==> src/rtl/gen_bypassqueue.sv <==
// Bypass queue: DP-entry circular buffer. When the queue is empty and downstream is ready,
// input passes straight through with zero latency.
module gen_bypassqueue #(
    parameter int unsigned DW = 64,
    parameter int unsigned DP = 4,
    parameter int unsigned AW = $clog2(DP)
) (
    input  logic          CLK,
    input  logic          RSTn,
    input  logic          valid_i,
    input  logic [DW-1:0] data_i,
    output logic          ready_i,
    output logic          valid_o,
    output logic [DW-1:0] data_o,
    input  logic          ready_o,
    input  logic          flush,
    output logic [AW:0]   count,
    output logic          empty,
    output logic          full
);

    localparam logic [AW:0] DpCnt = (AW+1)'(DP);

    logic [DW-1:0] mem_q [DP];
    logic [AW-1:0] wr_ptr_q, rd_ptr_q;
    logic [AW:0]   count_q, count_d;
    logic          push, pop, bypass;

    assign count   = count_q;
    assign empty   = (count_q == '0);
    assign full    = (count_q == DpCnt);
    assign ready_i = ~full | flush;
    assign valid_o = (~empty | valid_i) & ~flush;
    assign data_o  = empty ? data_i : mem_q[rd_ptr_q];

    assign bypass = empty & valid_i & ready_o & ~flush;
    assign push   = valid_i & ready_i & ~flush & ~bypass;
    assign pop    = valid_o & ready_o & ~empty & ~flush;

    always_comb begin
        count_d = count_q;
        if (flush) begin
            count_d = '0;
        end else begin
            unique case ({push, pop})
                2'b10:   count_d = count_q + 1'b1;
                2'b01:   count_d = count_q - 1'b1;
                default: count_d = count_q;
            endcase
        end
    end

    always_ff @(posedge CLK or negedge RSTn) begin
        if (!RSTn) begin
            wr_ptr_q <= '0;
            rd_ptr_q <= '0;
            count_q  <= '0;
            for (int unsigned i = 0; i < DP; i++) begin
                mem_q[AW'(i)] <= '0;
            end
        end else begin
            count_q <= count_d;
            // Flush rewinds the pointers but leaves storage contents intact.
            if (flush) begin
                wr_ptr_q <= '0;
                rd_ptr_q <= '0;
            end else begin
                if (push) begin
                    mem_q[wr_ptr_q] <= data_i;
                    wr_ptr_q        <= wr_ptr_q + 1'b1;
                end
                if (pop) begin
                    rd_ptr_q <= rd_ptr_q + 1'b1;
                end
            end
        end
    end

`ifndef SYNTHESIS
    always @(posedge CLK) begin
        if (RSTn && ((count_q > DpCnt) || (push && full))) begin
            $display("Assert Fail at bypass queue");
            $finish;
        end
    end
`endif

endmodule

==> config.mk <==
export PLATFORM = ihp-sg13g2
export DESIGN_NAME = gen_bypassqueue
export DESIGN_NICKNAME = d
export VERILOG_FILES = /design/src/rtl/gen_bypassqueue.sv
export SDC_FILE = /design/constraint.sdc
export NUM_CORES = 1
export LEC_CHECK = 0
export BUFFER_PORTS_ARGS = -buffer_cell sg13g2_buf_2
export CORE_MARGIN = 22
export CORE_UTILIZATION = 51
export DETAILED_ROUTE_END_ITERATION = 7
export GPL_TIMING_DRIVEN = 0
export PLACE_DENSITY = 0.83
export SYNTH_ARGS = -nofsm -noshare
export SYNTH_HDL_FRONTEND = slang
export SYNTH_SLANG_ARGS = --single-unit
export TNS_END_PERCENT = 30
==> constraint.sdc <==
create_clock -name CLK -period 1.4 [get_ports CLK]
set_input_delay 0 -clock CLK [delete_from_list [all_inputs] [get_ports CLK]]
set_output_delay 0 -clock CLK [all_outputs]
set_load 0.02 [all_outputs]
### Word level (Yosys, flattened, before mapping)

Index checks and enable logic that the tools add are counted.
W data, S select, Z words.

| storage, ports and cells | value |
|---|---|
| register bits | 263 |
| output and inout port bits | 71 |

| operators by class | value |
|---|---|
| add/sub/neg operators | 4 |
| order comparisons | 3 |
| eq/ne operators | 3 |
| mux-type cells | 13 |
| bitwise operators | 18 |
| reductions and logical operators | 6 |

Operators with widths:

| cell | count |
|---|---|
| $bwmux W256 | 1 |
| $mux W64 | 4 |
| $bmux W64 S2 | 1 |
| $demux W64 S2 | 1 |
| $and A1 B1 Y1 | 10 |
| $mux W2 | 4 |
| $ge A3 B3 Y1 const B | 2 |
| $not A2 Y3 | 2 |
| $pmux W3 S2 | 1 |
| $add A2 B1 Y2 const B | 2 |
| $not A1 Y1 | 4 |
| $reduce_bool A2 Y1 | 2 |
| $add A3 B1 Y3 const B | 1 |
| $eq A3 B3 Y1 const B | 1 |
| $logic_not A3 Y1 | 1 |
| $lt A3 B1 Y1 const B | 1 |
| $mux W3 | 1 |
| $reduce_bool A3 Y1 | 1 |
| $sub A3 B1 Y3 const B | 1 |
| $eq A2 B1 Y1 const B | 1 |
| $eq A2 B2 Y1 const B | 1 |
| $or A1 B1 Y1 | 2 |
| $reduce_and A2 Y1 | 1 |
| $logic_and A1 B1 Y1 | 1 |

### Depth between registers and ports, before layout

Gate-level depths: netlist of run 1.

| depth | value |
|---|---|
| word-level depth | 10 |
| mapped depth | 9 |
| mapped depth without buffers | 4 |

### Worst setup path before layout of run 1

OpenSTA, ideal clock, no wires.

| timing | value |
|---|---|
| kind | reg-to-reg |
| start point | register count_q[2] (netlist: count[2]) |
| end point | register mem_q[148] in the netlist's numbering |
| setup time | 0.118 ns |
| arrival time | 1.149 ns |
| required time | 1.282 ns |
| path slack | 0.134 ns |
| cell stages (with the launch flop) | 10 |
| path buffers | 5 |
| clock period less this slack | 1.266 ns |
| cell sequence | dfrbpq_1 -> buf_8 -> or2_1 -> a21o_1 -> buf_4 -> or4_1 -> buf_4 -> buf_16 -> buf_16 -> mux2_1 |

| on the way | value |
|---|---|
| cells in the longest elaborated chain, start to end | 7 |
| elaborated cells on any way between the ends | 12 |

RTL lines:

| item | line | source |
|---|---|---|
| start: declaration | 26 | `logic [AW:0] count_q, count_d;` |
| start signal: assignment | 62 | `count_q <= count_d;` |
| $eq A3 B3 Y1 or $logic_not A3 Y1 (tied branches) | 31, 30 |  |
| $not A1 Y1 or $and A1 B1 Y1 (tied branches) | 32, 36 |  |
| $or A1 B1 Y1 or $and A1 B1 Y1 (tied branches) | 32, 36 |  |
| $and A1 B1 Y1 (on tied branches) | 37, 36 |  |
| $and A1 B1 Y1 or $not A1 Y1 (tied branches) | 37 | `assign push = valid_i & ready_i & ~flush & ~bypass;` |
| $and A1 B1 Y1 * | 37 |  |
| $reduce_and A2 Y1 (no source line) * | n/a |  |
| end signal: indexed assignment | 69 | `mem_q[wr_ptr_q] <= data_i;` |
| end: declaration | 24 | `logic [DW-1:0] mem_q [DP];` |

Every way passes the cells marked *; elsewhere a longest branch is shown, timed or not.
A chain may end at the register's enable or synchronous reset.

### Worst setup path in the final report of run 1

| timing | value |
|---|---|
| start point | register count_q[2] (netlist: count[2]) |
| end point | register mem_q[71] in the netlist's numbering |

Same word-level chain as after synthesis.

==> results.yml, run 1 <==
final_layout:
  multi_input_area_um2: 8680
  diodes: 0
  fillers: 1672
  area_growth_pct: 31.7
  drive_gt1_share_pct: 27.0
  post-route-util_pct: 68.2
  nNetsFinal: 1198
  seq_area_um2: 12900
placed_design:
  place_congestion: 0.531
  portBuffers: 138
  post-dp-hpwl_mm: 31.8
global_routing:
  grt_pass1_wl_mm: 68.7
  grt_pass1_vias: 8681
  grt_max_degree: 9
  track_usage_pct: 9.18
  gr-total-overflow: 0
  antenna_found_initial: 0
worst_setup_path:
  cpMostUsedCell: "buf_8"
  critPathMaxFanout: 8
  crit_cells: 9
  timing.rr.end: "mem_q[71]"
  reg2reg_depth: 9
  crit_chain: "or2_1 > a21o_1 > buf_8 > nor4_2 > buf_8 > buf_16 > buf_8 > buf_16 > mux2_1"
  endpoint_kind: "flip-flop"
  path_class: "flip-flop to flip-flop"
  crit_buf_inv: 5
  required_ns: 1.57
  slowest_delay_ns: 0.19
  rrSetupSlack_ns: 0.04
  r2r-start: "count[2]"
  critPathTopFamily: "buffers and inverters"
  crit_arrival_ns: 1.54
  slowest_stage: "dfrbpq_2"
  cp-start-kind: "flip-flop"
sta:
  period_minus_slack_ns: 1.36
  final.setup_skew_ns: 0.0111
  timing.final.crit_share_pct: 97.2
  setup_viol_count_final: 0
  hold_viol: 0
  drv_fanout: 0
  slew_headroom_pct: 88.8
  slew_violations: 0
  worstMarginPinSlew_ns: 0.281
  max_freq_mhz: 735
  rsz0062_at_grt: "yes"
yosys:
  synth_top_area_share_pct: 56.9
  yosysTopAreaCell: "dfrbpq_1"
  ys.flop_type: "dfrbpq_1"
  syn_inst: 747
  synth_nets: 816
  yosys-top-cells-area: "dfrbpq_1 (57%), mux2_1 (26%), mux4_1 (11%), buf_8 (2.2%), buf_16 (1.2%)"
  ys_seq_area_share_pct: 56.9
  ys_types: 27
  ys_warn_count: 1
  syn_area_per_cell_um2: 30.3
  synth_area_um2: 22600
  synth_seq_cells: 263
  synthTopCellsByCount: "mux2_1 (320), dfrbpq_1 (263), mux4_1 (64)"
  yosysMostFrequentCell: "mux2_1"
clock_tree:
  clock_sinks: 263
  cts_made_buffers: 42
  cts_tree: "done"
  h-tree-depth: 3
  clk_path_buf_depth: 3
  clock_latency_ns: 0.31
  path_clk_slew_ns: 0.03
  cts-root-buf: "buf_8"
power:
  power_mw: 24.5
  ir_worst_vdd_mv: 12.8
  leakage_nw: 1210
  powerDensity_nw_per_um2: 823
worst_hold_path:
  hold_depth: 5
  min-delay-start: "ready_o"
  hold_path_class: "input port to flip-flop"
  worstHoldEndpoint: "count[2]"
run:
  maxCapViolCount: 0
detailed_routing:
  vias: 7743
  routed_wl_mm: 46.4
  drt_iter0_drc: 262
  drc: 0
  first_pass_iters: 4
  ant_nets: 0
  viasPerCell: 6.82
  wl_per_cell_um: 40.9
die:
  die_y_um: 255
  taps: 0
  coreArea_um2: 43700
  die_x_um: 255
  io_pins: 140
  start_util_pct: 51.8
  dieArea_um2: 64800
  std_cell_rows: 55
run_status:
  status: "finished, final reports clean"
-- per-stage QoR --
stage,setup slack [ns],hold WS (ns),cells,TNS [ns],instance area (um^2)
finish,0.0388,0.145,1135,0,29800
global route,-0.0171,0.162,1135,-0.110,29800
CTS,-0.00213,0.128,1108,-0.00543,29000
detailed placement,-0.777,0.226,983,-146.18,24600
global placement,-1.98,0.224,885,-493.79,23900
floorplan,0.134,0.0970,747,0,22600
-- what timing repair did --
| item | in CTS | in global routing |
|---|---|---|
| gates resized for setup | 185 | 48 |
| setup buffers | 13 | 29 |
| endpoints found under the setup margin | 310 | 235 |
| cloned | 0 | 0 |
| pin swaps | 6 | 4 |
| hold buffers | 67 | 0 |
| endpoints found under the hold margin | 259 | 0 |
-- layout by cell type (no fill, tap or decap), types with 2 or more instances in the layout --
cell type,netlist,routed
a21oi_1,5,5
buf_1,14,83
buf_16,6,78
buf_2,10,141
buf_4,7,11
buf_8,21,65
dfrbpq_1,263,258
dfrbpq_2,0,5
dlygate4sd3_1,0,67
inv_1,3,4
mux2_1,320,317
mux2_2,0,3
mux4_1,64,64
nand2b_1,2,2
nand3b_1,3,3
nor2_1,9,8
nor2b_1,2,2
nor4_2,2,2
or4_1,2,2
xnor2_1,3,3
xor2_1,2,2
-- area by class of cell --
cell class | count | share of cell area (%)
plain buffers | 52 | 4.64
clock buffers | 49 | 6.80
clock inverters | 1 | 0.0183
inverters | 3 | 0.0548
multi-input cells | 423 | 29.1
flip-flops and latches | 263 | 43.3
repair buffers | 344 | 16.1
-- state kept, by name, indices dropped and copies added (netlist names) --
name and flops:
count 3, rd_ptr_q 2, mem_q 256, wr_ptr_q 2
-- per-layer routing --
metal	wire (um)	global-route usage [%]	vias up
Metal1	-	-	3873
Metal2	25700	23.1	3810
Metal3	20300	14.5	60
Metal4	409	0	0
Metal5	0	0	-
-- worst max path at each step --
stage	startpoint	endpoint
finish	count[2]	mem_q[71]
global route	count[2]	mem_q[173]
floorplan	count[2]	mem_q[148]
CTS	rd_ptr_q[0]	data_o[41]
global placement	RSTn	mem_q[12]
detailed placement	count[0]	mem_q[130]
-- tightest hold or removal path, delay by kind of cell --
kind	cells	cell delay, ns
AOI/OAI and AO/OA	1	0.08
and+or+nand+nor	2	0.14
buffers and inverters	2	0.20
-- power by group --
part | internal [mW] | switching, mW
combinational | 2.56 | 1.34
clock | 4.61 | 2.32
sequential | 13.0 | 0.745
total | 20.1 | 4.41
-- logic make-up (layout without fill, tap and decap cells) --
family,count (synthesis),in the layout,synth area share (%)
AOI/OAI and AO/OA,8,8,0.345
xor gates and xnor gates,5,5,0.321
buffers and inverters,61,449,4.76
DFF,263,263,56.9
muxes,384,384,36.4
and+or+nand+nor,26,26,1.20
Power figures use the tool's default switching activity.
==> run 2, diff against run 1 <==
- CORE_UTILIZATION: 51 -> 40
- HOLD_SLACK_MARGIN: not set -> 0.08
- PLACE_DENSITY: 0.83 -> 0.69
==> run 2 against run 1 <==
Cell area fell by 1.2%. Total power fell by 0.63%. Core utilization fell by 15 points. Non-clock buffer count fell by 8. Via count fell by 3.4%. Die area rose by 23%. Clock power barely moved. Combinational power fell by 2%. Global-route usage fell by 1.9 points. Wire length fell by 4.2%. Clock skew fell by 0.0011 ns. Sequential power barely moved. Highest routed layer unchanged.
==> results.yml, run 2 (same netlist as run 1, synthesis figures left out) <==
clock_tree:
  clk_path_buf_depth: 3
  path_clk_slew_ns: 0.03
  cts-root-buf: "buf_8"
  cts_tree: "done"
  h-tree-depth: 3
  cts_made_buffers: 42
  clock_latency_ns: 0.31
  clock_sinks: 263
final_layout:
  layout_common_cells: "mux2_1 (315), dfrbpq_1 (259), buf_2 (137), buf_8 (78), buf_1 (77)"
  multi_input_area_um2: 8680
  final_common_cell: "mux2_1"
  area_growth_pct: 30.1
  final_cell_area_um2: 29400
  drive_gt1_share_pct: 27.1
  largest_register_ffs: 256
  fillers: 2750
  diodes: 0
  top_register: "mem_q"
  seq_area_um2: 12900
  nNetsFinal: 1190
detailed_routing:
  drt_iter0_drc: 214
  ant_nets: 0
  routed_wl_mm: 44.5
  drc: 0
  wl_per_cell_um: 39.5
  first_pass_iters: 4
  vias: 7481
  viasPerCell: 6.64
sta:
  max_freq_mhz: 746
  setup_viol_count_final: 0
  timing.final.crit_share_pct: 95.7
  slew_headroom_pct: 89.9
  rsz0062_at_grt: "yes"
  hold_viol: 0
  worstMarginPinSlew_ns: 0.253
  drv_fanout: 0
  final.setup_skew_ns: 0.00994
  slew_violations: 0
  period_minus_slack_ns: 1.34
worst_hold_path:
  hold_path_class: "input port to flip-flop"
  hold_depth: 5
  worstHoldEndpoint: "rd_ptr_q[0]"
  min-delay-start: "ready_o"
run:
  maxCapViolCount: 0
worst_setup_path:
  required_ns: 1.40
  crit_chain: "buf_1 > buf_8 > mux4_1 > mux2_1 > buf_2"
  path_class: "flip-flop to primary output"
  rrSetupSlack_ns: 0.07
  slowest_delay_ns: 0.25
  crit_arrival_ns: 1.34
  endpoint_kind: "primary output"
  cp-start-kind: "flip-flop"
  timing.rr.end: "mem_q[228]"
  crit_buf_inv: 3
  critPathMaxFanout: 8
  critPathTopFamily: "buffers and inverters"
  r2r-start: "count[2]"
  slowest_stage: "mux4_1"
  reg2reg_depth: 9
run_status:
  status: "finished, final reports clean"
placed_design:
  portBuffers: 138
  place_congestion: 0.520
  post-dp-hpwl_mm: 32.6
  place_area_um2: 24600
die:
  io_pins: 140
  die_x_um: 282
  coreArea_um2: 55700
  die_y_um: 282
  taps: 0
  start_util_pct: 40.6
  dieArea_um2: 79400
  std_cell_rows: 62
global_routing:
  grt_use_metal2_pct: 17.2
  grt_pass1_vias: 8669
  grtUsagemetal4_pct: 0
  track_usage_pct: 7.29
  antenna_found_initial: 0
  busiest_layer: "Metal2"
  grt_pass1_wl_mm: 67.0
  grt_util_metal3_pct: 12.5
  gr-total-overflow: 0
  grt_max_degree: 9
power:
  powerDensity_nw_per_um2: 828
  power_mw: 24.4
  leakage_nw: 1950
  ir_worst_vdd_mv: 12.3
==> run 2: cell type report <==
| class | instances | share of cell area (%) |
|---|---|---|
| flip-flops and latches | 263 | 43.8 |
| multi-input cells | 423 | 29.5 |
| repair buffers | 335 | 15.2 |
| clock inverters | 1 | 0.0185 |
| clock buffers | 49 | 6.88 |
| inverters | 3 | 0.0555 |
| plain buffers | 53 | 4.51 |
==> run 2: how the worst max path moves through the flow <==
stage / startpoint / endpoint / depth (start not counted)
final: rd_ptr_q[0] / data_o[17] / 5
after global routing: rd_ptr_q[0] / data_o[41] / 7
after CTS: rd_ptr_q[1] / data_o[53] / 5
after detailed placement: count[0] / mem_q[183] / 12
after global placement: RSTn / mem_q[139] / 1
after floorplan: count[2] / mem_q[148] / 9
==> run 2: timing repair <==
action	4_1_cts	5_1_grt
pin swaps	3	2
setup buffers	17	15
hold buffers	67	0
endpoints found under the hold margin	260	0
resized for setup	197	19
endpoints found under the setup margin	314	158
==> run 2: worst reg2reg max path: stages, from the launching register on <==
cell	delay [ns]
dfrbpq_2	0.19
or2_1	0.11
a21o_1	0.12
buf_8	0.09
or4_1	0.18
buf_8	0.10
buf_8	0.10
buf_8	0.09
buf_8	0.09
mux2_1	0.14
==> run 2: power by group <==
group | switching, mW | internal, mW
clock | 2.30 | 4.61
sequential | 0.690 | 13.0
combinational | 1.27 | 2.56
==> run 2: stage by stage <==
step                hold WS (ns)  util [%]  cells  setup slack, ns  TNS [ns]
floorplan                 0.0970         -    747            0.134         0
global placement           0.223      42.9    885            -2.13   -525.37
detailed placement         0.228      44.2    985           -0.816   -163.74
CTS                        0.111      52.4   1115         0.000137         0
global route               0.120      52.9   1127          -0.0611     -1.26
finish                     0.132      52.9   1127           0.0598         0
==> run 2: metal layers <==
metal	wire length (um)	up-vias
Metal1	-	3842
Metal2	23400	3616
Metal5	0	-
Metal4	112	0
Metal3	21000	23
==> run 3, diff against run 2 <==
- CORE_UTILIZATION: 40 -> 50
- GPL_TIMING_DRIVEN: 0 -> 1
- PLACE_DENSITY: 0.69 -> 0.82
==> run 3 against run 2 <==
Clock skew is 0.0038 ns lower. Critical path depth down 1. Wire length shrank 7.1%. Combinational power fell by 5.7%. First-iteration DRC count increased by 36%. Total power decreased by 0.93%. Via count shrank 2.1%. Highest routed layer unchanged.
==> results.yml, run 3 (same netlist as run 1, synthesis figures left out) <==
worst_hold_path:
  min-delay-start: "ready_o"
  worstHoldEndpoint: "wr_ptr_q[0]"
  hold_path_class: "input port to flip-flop"
  hold_depth: 5
final_layout:
  top_register: "mem_q"
  diodes: 0
  final_common_cell: "mux2_1"
  drive_gt1_share_pct: 24.6
  layout_common_cells: "mux2_1 (316), dfrbpq_1 (261), buf_2 (164), buf_1 (75), dlygate4sd3_1 (66)"
  largest_register_ffs: 256
  final_cell_area_um2: 27800
  area_growth_pct: 22.8
  nNetsFinal: 1152
global_routing:
  grt_pass1_wl_mm: 62.0
  grt_pass1_vias: 8396
  grt_max_degree: 9
  track_usage_pct: 8.11
  gr-total-overflow: 0
  antenna_found_initial: 0
clock_tree:
  clk_path_buf_depth: 3
  h-tree-depth: 3
  clock_sinks: 263
  path_clk_slew_ns: 0.02
  cts-root-buf: "buf_8"
  cts_made_buffers: 42
  cts_tree: "done"
  clock_latency_ns: 0.30
detailed_routing:
  first_pass_iters: 4
  drt_iter0_drc: 290
  viasPerCell: 6.73
  drc: 0
  vias: 7325
  routed_wl_mm: 41.3
  wl_per_cell_um: 37.9
  ant_nets: 0
power:
  powerDensity_nw_per_um2: 870
  leakage_nw: 1360
  power_mw: 24.2
  ir_worst_vdd_mv: 12.8
sta:
  worst_slack_ns: 0.0396
  timing.final.crit_share_pct: 97.2
  setup_viol_count_final: 0
  slew_violations: 0
  slew_headroom_pct: 88.8
  whs_ns: 0.163
  worstMarginPinSlew_ns: 0.281
  final.setup_skew_ns: 0.00618
  max_freq_mhz: 735
  drv_fanout: 0
  hold_viol: 0
  rsz0062_at_grt: "yes"
  period_minus_slack_ns: 1.36
  final.setup.tns_ns: 0
die:
  io_pins: 140
  die_x_um: 257
  die_y_um: 257
  taps: 0
  coreArea_um2: 45000
  dieArea_um2: 65900
  std_cell_rows: 56
  start_util_pct: 50.3
worst_setup_path:
  slowest_stage: "mux4_1"
  reg2reg_depth: 6
  crit_chain: "buf_1 > mux4_1 > mux2_1 > buf_2"
  timing.rr.end: "mem_q[226]"
  slowest_delay_ns: 0.29
  path_class: "flip-flop to primary output"
  cp-start-kind: "flip-flop"
  crit_arrival_ns: 1.36
  required_ns: 1.40
  r2r-start: "count[2]"
  critPathMaxFanout: 7
  endpoint_kind: "primary output"
  rrSetupSlack_ns: 0.06
run:
  maxCapViolCount: 0
run_status:
  status: "finished, final reports clean"
placed_design:
  place_congestion: 0.515
  post-place-ws_ns: 0.0473
  place_area_um2: 24200
  post-dp-hpwl_mm: 29.2
  portBuffers: 139
-- run 3: cell types whose count changed in the layout (fill, tap and decap cells not counted), sizes merged --
cell and change:
buf -37, dlygate4sd3 -1
-- run 3: what timing repair did --
item,4_1_cts,5_1_grt
pin swaps,1,1
hold buffers,66,0
endpoints found under the hold margin,261,0
resized for setup,24,34
setup endpoints to repair,64,98
setup buffers,0,3
-- run 3: how the worst max path moves through the flow --
stage | start | end | slack (ns) | cells after the start
4_1_cts | count[2] | data_o[24] | -0.02 | 7
5_1_grt | rd_ptr_q[0] | data_o[18] | -0.04 | 4
2_1_floorplan | count[2] | mem_q[148] | 0.13 | 9
6_report | rd_ptr_q[0] | data_o[22] | 0.04 | 4
3_3_place_gp | count[2] | data_o[37] | 0.07 | 7
3_5_place_dp | count[2] | data_o[30] | 0.05 | 7
-- run 3: worst max-delay path, delay by kind of cell (launching register included) --
family | cells | cell delay, ns
buf+inv | 2 | 0.36
flops | 1 | 0.25
mux | 2 | 0.45
-- run 3: cell type report --
type	instances	area, um^2
Multi-Input combinational cell	423	8680
Fill cell	1938	17200
Inverter	3	16.3
Timing Repair Buffer	350	4160
Clock inverter	1	5.44
Sequential cell	263	12900
Clock buffer	49	2030
-- run 3: power breakdown --
| part | internal [mW] | switching [mW] |
|---|---|---|
| combinational | 2.36 | 1.26 |
| sequential | 13.0 | 0.728 |
| clock | 4.61 | 2.25 |
| total | 19.9 | 4.23 |
-- run 3: stage by stage --
stage	instances	utilization, %
final	1089	61.7
after global routing	1089	61.7
after CTS	1086	60.9
after detailed placement	970	53.7
after global placement	970	53.7
after floorplan	747	-
-- run 3: routing by layer --
metal | global-route usage (%) | wire length (um) | up-vias
Metal1 | - | - | 3766
Metal2 | 20.3 | 22800 | 3512
Metal3 | 12.9 | 18200 | 47
Metal4 | 0 | 259 | 0
Metal5 | 0 | 0 | -
